[src/rtl/mulw_seq_vec_mul_pkg.sv]
// Shared types and constants for the sequential multi-word multiplier.
// Holds the FSM state encoding, default geometry and a counter-sizing helper.
package mulw_pkg;

   typedef enum logic [1:0] {
      IDLE = 2'd0,
      CALC = 2'd1,
      DONE = 2'd2
   } state_t;

   localparam int MULW_W  = 16;
   localparam int MULW_NW = 2;

   // Bits needed to count 0..n-1, never less than one so NW=1 still gets a counter.
   function automatic int clog2_min1(input int n);
      int r;
      r = 1;
      while ((1 << r) < n) r = r + 1;
      return r;
   endfunction

endpackage

[src/rtl/mulw_seq_vec_mul_if.sv]
// Operand/result handshake bundle between operand source, multiplier and consumer.
// master = source/consumer side, slave = multiplier side.
interface mulw_seq_vec_mul_if
   import mulw_pkg::*;
#(
   parameter int W  = MULW_W,
   parameter int NW = MULW_NW
);
   logic                  in_valid;
   logic                  in_ready;
   logic [NW*W-1:0]       a;
   logic [NW*W-1:0]       b;
   logic                  out_valid;
   logic                  out_ready;
   logic [2*NW*W-1:0]     y;
   logic                  busy;

   modport master (
      output in_valid, a, b, out_ready,
      input  in_ready, out_valid, y, busy
   );

   modport slave (
      input  in_valid, a, b, out_ready,
      output in_ready, out_valid, y, busy
   );
endinterface

[src/rtl/mulw_seq_vec_mul_pp_unit.sv]
// Purpose: one W x W word product, zero-extended and aligned to word slot (i+j).
// Latency: combinational.
// Backpressure: none, pure datapath.
module mulw_pp_unit
   import mulw_pkg::*;
#(
   parameter int W  = MULW_W,
   parameter int NW = MULW_NW,
   parameter int SW = clog2_min1(2*NW-1)
) (
   input  logic [W-1:0]        a_j,
   input  logic [W-1:0]        b_i,
   input  logic [SW-1:0]       shift_idx,
   output logic [2*NW*W-1:0]   pp
);
   localparam int PW = 2*NW*W;

   logic [2*W-1:0] prod;
   logic [PW-1:0]  prod_ext;

   assign prod     = {{W{1'b0}}, a_j} * {{W{1'b0}}, b_i};
   assign prod_ext = PW'(prod);
   assign pp       = prod_ext << (W * shift_idx);

endmodule

[src/rtl/mulw_seq_vec_mul.sv]
// Purpose: unsigned NW-word x NW-word multiply on one shared W x W multiplier.
// Latency: out_valid rises NW*NW edges after accept; one op in flight at a time.
// Backpressure: result held in DONE until out_ready; in_ready low while busy.
module mulw_seq_vec_mul
   import mulw_pkg::*;
#(
   parameter int W  = MULW_W,
   parameter int NW = MULW_NW
) (
   input  logic               clk,
   input  logic               rst,
   mulw_seq_vec_mul_if.slave  bus
);
   localparam int CW = clog2_min1(NW);
   localparam int SW = clog2_min1(2*NW-1);
   localparam int PW = 2*NW*W;

   state_t            state;
   state_t            state_nx;
   logic [CW-1:0]     i_q;
   logic [CW-1:0]     j_q;
   logic [NW*W-1:0]   a_q;
   logic [NW*W-1:0]   b_q;
   logic [PW-1:0]     acc_q;
   logic [PW-1:0]     pp;
   logic [W-1:0]      a_word;
   logic [W-1:0]      b_word;
   logic [SW-1:0]     shift_idx;
   logic              accept;
   logic              last_step;
   logic              j_wrap;

   assign accept    = bus.in_valid && (state == IDLE);
   assign j_wrap    = (j_q == CW'(NW-1));
   assign last_step = j_wrap && (i_q == CW'(NW-1));

   assign a_word    = a_q[int'(j_q)*W +: W];
   assign b_word    = b_q[int'(i_q)*W +: W];
   assign shift_idx = SW'(i_q) + SW'(j_q);

   mulw_pp_unit #(
      .W  (W),
      .NW (NW),
      .SW (SW)
   ) u_pp (
      .a_j       (a_word),
      .b_i       (b_word),
      .shift_idx (shift_idx),
      .pp        (pp)
   );

   always_comb begin
      state_nx = state;
      case (state)
         IDLE:    if (accept)        state_nx = CALC;
         CALC:    if (last_step)     state_nx = DONE;
         DONE:    if (bus.out_ready) state_nx = IDLE;
         default:                    state_nx = IDLE;
      endcase
   end

   always_ff @(posedge clk or posedge rst) begin
      if (rst) begin
         state <= IDLE;
      end else begin
         state <= state_nx;
      end
   end

   // Operands are only captured on accept, so input wiggles mid-op are harmless.
   always_ff @(posedge clk or posedge rst) begin
      if (rst) begin
         a_q   <= '0;
         b_q   <= '0;
         acc_q <= '0;
         i_q   <= '0;
         j_q   <= '0;
      end else if (accept) begin
         a_q   <= bus.a;
         b_q   <= bus.b;
         acc_q <= '0;
         i_q   <= '0;
         j_q   <= '0;
      end else if (state == CALC) begin
         acc_q <= acc_q + pp;
         if (j_wrap) begin
            j_q <= '0;
            i_q <= i_q + 1'b1;
         end else begin
            j_q <= j_q + 1'b1;
         end
      end
   end

   // y tracks the accumulator, which is frozen outside CALC until the next accept.
   assign bus.y         = acc_q;
   assign bus.in_ready  = (state == IDLE);
   assign bus.out_valid = (state == DONE);
   assign bus.busy      = (state != IDLE);

endmodule

[src/flat_wrapper.sv]
// flat-port wrapper written by rule: the top's interface ports become plain ports
module mulw_seq_vec_mul_flat import mulw_pkg::*;
#(
   parameter int W  = MULW_W,
   parameter int NW = MULW_NW
)
  (clk, rst, bus_in_valid, bus_a, bus_b, bus_out_ready, bus_in_ready, bus_out_valid, bus_y, bus_busy);
  mulw_seq_vec_mul_if #(.W(W), .NW(NW)) bus_i ();
  input  logic clk;
  input  logic rst;
  input wire logic [$bits(bus_i.in_valid)-1:0] bus_in_valid;
  input wire logic [$bits(bus_i.a)-1:0] bus_a;
  input wire logic [$bits(bus_i.b)-1:0] bus_b;
  input wire logic [$bits(bus_i.out_ready)-1:0] bus_out_ready;
  output wire logic [$bits(bus_i.in_ready)-1:0] bus_in_ready;
  output wire logic [$bits(bus_i.out_valid)-1:0] bus_out_valid;
  output wire logic [$bits(bus_i.y)-1:0] bus_y;
  output wire logic [$bits(bus_i.busy)-1:0] bus_busy;
  assign bus_i.in_valid = bus_in_valid;
  assign bus_i.a = bus_a;
  assign bus_i.b = bus_b;
  assign bus_i.out_ready = bus_out_ready;
  assign bus_in_ready = bus_i.in_ready;
  assign bus_out_valid = bus_i.out_valid;
  assign bus_y = bus_i.y;
  assign bus_busy = bus_i.busy;
  mulw_seq_vec_mul #(.W(W), .NW(NW)) u_core (.clk(clk), .rst(rst), .bus(bus_i));
endmodule
[config.mk]
export PLATFORM = asap7
export DESIGN_NAME = mulw_seq_vec_mul_flat
export DESIGN_NICKNAME = d
export VERILOG_FILES = /design/src/rtl/mulw_seq_vec_mul_pkg.sv /design/src/rtl/mulw_seq_vec_mul_if.sv /design/src/rtl/mulw_seq_vec_mul_pp_unit.sv /design/src/rtl/mulw_seq_vec_mul.sv /design/src/flat_wrapper.sv
export SDC_FILE = /design/constraint.sdc
export NUM_CORES = 1
export LEC_CHECK = 0
export ABC_AREA = 1
export ABC_CLOCK_PERIOD_IN_PS = 1010
export BUFFER_PORTS_ARGS = -buffer_cell BUFx2_ASAP7_75t_R
export CAP_MARGIN = 20
export CORE_AREA = 1 1 33.7 33.9
export CORNER = BC
export DETAILED_ROUTE_END_ITERATION = 8
export DIE_AREA = 0 0 34.7 34.9
export PLACE_DENSITY = 0.54
export SLEW_MARGIN = 10
export SYNTH_ARGS = -nofsm -noshare
export SYNTH_HDL_FRONTEND = slang
export SYNTH_SLANG_ARGS = --single-unit
export TNS_END_PERCENT = 30
[constraint.sdc]
# times in ps, capacitances in fF
create_clock -name clk -period 1010 [get_ports clk]
set_input_delay 101 -clock clk [delete_from_list [all_inputs] [get_ports clk]]
set_output_delay 101 -clock clk [all_outputs]
set_load 0.5 [all_outputs]
==> results.toml <==
[sta]
period_minus_slack_ps = 935
clock-skew-final_ps = 15.6
hold_viol = 0
period_share = 0.926
rsz0062_at_grt = "no"
max_freq_ghz = 1.07
final_max_slew_viol_count = 0
tightestPinTransition_ps = 230
setup_tns_ps = 0
maxSlewHeadroom = 0.282
setup-violations-final = 0

[route]
wl_per_cell_um = 2.37
route.detailed.drc = 0
vias = 22900
drtIter0Drc = 471
drt-total-wl_um = 7920
postRouteAntennaNets = 0
routed_via_density = 6.85
firstDrtPassIters = 4

[global_route]
m2_usage = 0.204
grt_max_degree = 73
track_usage = 0.0798
grt_use_m4 = 0.0215
grt_pass1_wl_um = 12000
grt-busiest-layer = "M2"
overflow = 0
grt_pass1_vias = 20700
use_m3 = 0.154

[clocking]
cts-resized-gates = 0
clkTransAtPathRegs_ps = 11
cts_tree = "done"
cts-root-buf = "BUFx8"
cts_buffers = 17
clock_latency_ps = 74
cts.sink_count = 132
cts_setup_buffers = 0
htreeDepth = 4
cts_buffer_depth = 2
hold_buffers = 0

[synthesis]
ys_types = 40
ys_ff_latch = 132
yosysTopAreaCell = "DFFASRHQNx1"
avgSynthCellArea_um2 = 0.109
ys_warn_count = 1
synth_area_leaders = "DFFASRHQNx1, NOR2x1, FAx1"
ys.flop_type = "DFFASRHQNx1"
synth_top_area_frac = 0.163
ys_seq_area_frac = 0.163
ys_async_sr_fraction = 1.00
syn_inst = 2816
syn_area_um2 = 307

[critical_path]
r2r_cells = 39
startpoint_type = "register"
path_class = "reg2reg"
critical-path-slowest-cell = "DFFASRHQNx1"
crit_top_cell = "NAND2x1"
cp.required_ps = 1062
cp.arrival_ps = 987
r2r-start = "u_core.i_q$_DFFE_PP0P_"
r2r_slack_ps = 75
timing.rr.end = "u_core.bus.y[63]$_DFFE_PP0P_"
critPathMaxFanout = 19
slowest_delay_ps = 74
critPathCaptureType = "register"

[run]
maxCapViolCount = 0

[die]
ios = 135
fp.dieH_um = 34.9
rows = 121
die_w_um = 34.7
start_util = 0.288
dieArea_mm2 = 0.00121
core_area_mm2 = 0.00107

[final_layout]
synthToLayoutAreaGrowth_pct = 9.09
finalInstanceArea_um2 = 335
fin_nets = 3286
drive_gt1_frac = 0.188
num_antenna_cells = 0

[place]
io_buffers = 134
place_hpwl_um = 6680
placed_area_um2 = 326
gp_congestion = 0.604

[worst_hold_path]
min_from = "u_core.bus.y[3]$_DFFE_PP0P_"
holdPathEnd = "u_core.bus.y[3]$_DFFE_PP0P_"
holdCritPathClass = "reg2reg"
hold_path_depth = 1

[run_status]
outcome = "complete, no violations"
stage by stage:
step	instances	setup slack [ps]	hold slack, ps	utilization
final	3339	74.7	37.8	0.314
after floorplan	2947	176	36.4	-
after CTS	3339	55.7	23.2	0.314
after detailed placement	3307	81.5	37.8	0.305
after global routing	3339	33.3	34.7	0.314
after global placement	3307	90.5	37.2	0.305
critical path: cells and delay by family (launching register included):
kind / cells / cell delay, ps
adder cells (fa/ha/maj): 6 / 241
AND/OR/NAND/NOR: 15 / 236
buffers and inverters: 8 / 145
AO/OA/AOI/OAI: 8 / 132
flip-flops: 1 / 74
XOR/XNOR: 2 / 66
kinds of logic (layout without fill, tap and decap cells):
| group | Yosys count | in the layout | share of synthesized area |
|---|---|---|---|
| flip-flops | 132 | 132 | 0.163 |
| AO/OA/AOI/OAI | 578 | 578 | 0.205 |
| XOR/XNOR | 134 | 134 | 0.0700 |
| other | 1 | 132 | 0.000142 |
| AND/OR/NAND/NOR | 1074 | 1074 | 0.319 |
| buffers and inverters | 692 | 781 | 0.109 |
| adder cells (fa/ha/maj) | 205 | 205 | 0.134 |
area by class of cell:
| type | count | area (um2) |
|---|---|---|
| flip-flops and latches | 132 | 50.0 |
| fillers | 5307 | 732 |
| clock buffers | 17 | 5.31 |
| multi-input cells | 1991 | 224 |
| clock inverters | 15 | 3.97 |
| well taps | 303 | 8.84 |
| tie cells | 132 | 5.77 |
| repair buffers | 146 | 10.9 |
| inverters | 603 | 26.6 |
synth_stat cells (2+ instances only):
library cell    n
BUFx3           2
AO32x1         33
BUFx2          82
AOI22x1         7
AND3x1         55
NOR2x2          6
BUFx4f          2
OAI21x1       166
AND4x1          2
NAND3x1        23
XNOR2x2        10
NAND2x1       298
XOR2x2        123
NOR2x1        475
OR2x2          49
INVx2           7
DFFASRHQNx1   132
OA211x2         3
AO221x1         2
NOR3x1         21
OR4x1           4
AOI21x1       136
AO21x1        163
AND2x4          2
OR3x1           3
NAND2x2         7
BUFx6f          2
OAI22x1        16
AO22x1          5
FAx1          195
MAJx2          10
AND2x2        129
OA21x2         45
INVx1         595
per-layer routing:
metal,vias to the layer above,wire (um)
M7,-,0
M5,0,98
M2,13000,3300
M6,0,0
M4,97,740
M3,1252,3770
M1,8468,-
placed cells by master (no fill, tap or decap), types with 49 or more instances in the layout:
cell type | netlist | final
NOR2x1 | 475 | 475
TIEHIx1 | 1 | 132
AND2x2 | 129 | 129
AOI21x1 | 136 | 136
OAI21x1 | 166 | 166
AO21x1 | 163 | 163
FAx1 | 195 | 195
XOR2x2 | 123 | 123
BUFx2 | 82 | 134
OR2x2 | 49 | 49
NAND2x1 | 298 | 298
INVx1 | 595 | 594
DFFASRHQNx1 | 132 | 132
AND3x1 | 55 | 54
registers in the layout (all words and copies together), names as in the netlist:
signal and count:
u_core.bus.y 64, u_core.a_q 32, u_core.b_q 32, u_core.state 2
u_core.i_q 1, u_core.j_q 1
how the worst max path moves through the flow:
stage | start | endpoint | slack (ps) | cells past startpoint
2_1_floorplan | u_core.j_q$_DFFE_PP0P_ | u_core.bus.y[63]$_DFFE_PP0P_ | 176 | 41
5_1_grt | u_core.i_q$_DFFE_PP0P_ | u_core.bus.y[63]$_DFFE_PP0P_ | 33 | 39
4_1_cts | u_core.i_q$_DFFE_PP0P_ | u_core.bus.y[63]$_DFFE_PP0P_ | 56 | 39
3_3_place_gp | u_core.i_q$_DFFE_PP0P_ | u_core.bus.y[63]$_DFFE_PP0P_ | 91 | 39
6_report | u_core.i_q$_DFFE_PP0P_ | u_core.bus.y[63]$_DFFE_PP0P_ | 75 | 39
3_5_place_dp | u_core.i_q$_DFFE_PP0P_ | u_core.bus.y[63]$_DFFE_PP0P_ | 81 | 39
Power is not shown: default switching activity piles up to over one toggle a cycle in this logic, so the estimate is an artifact.
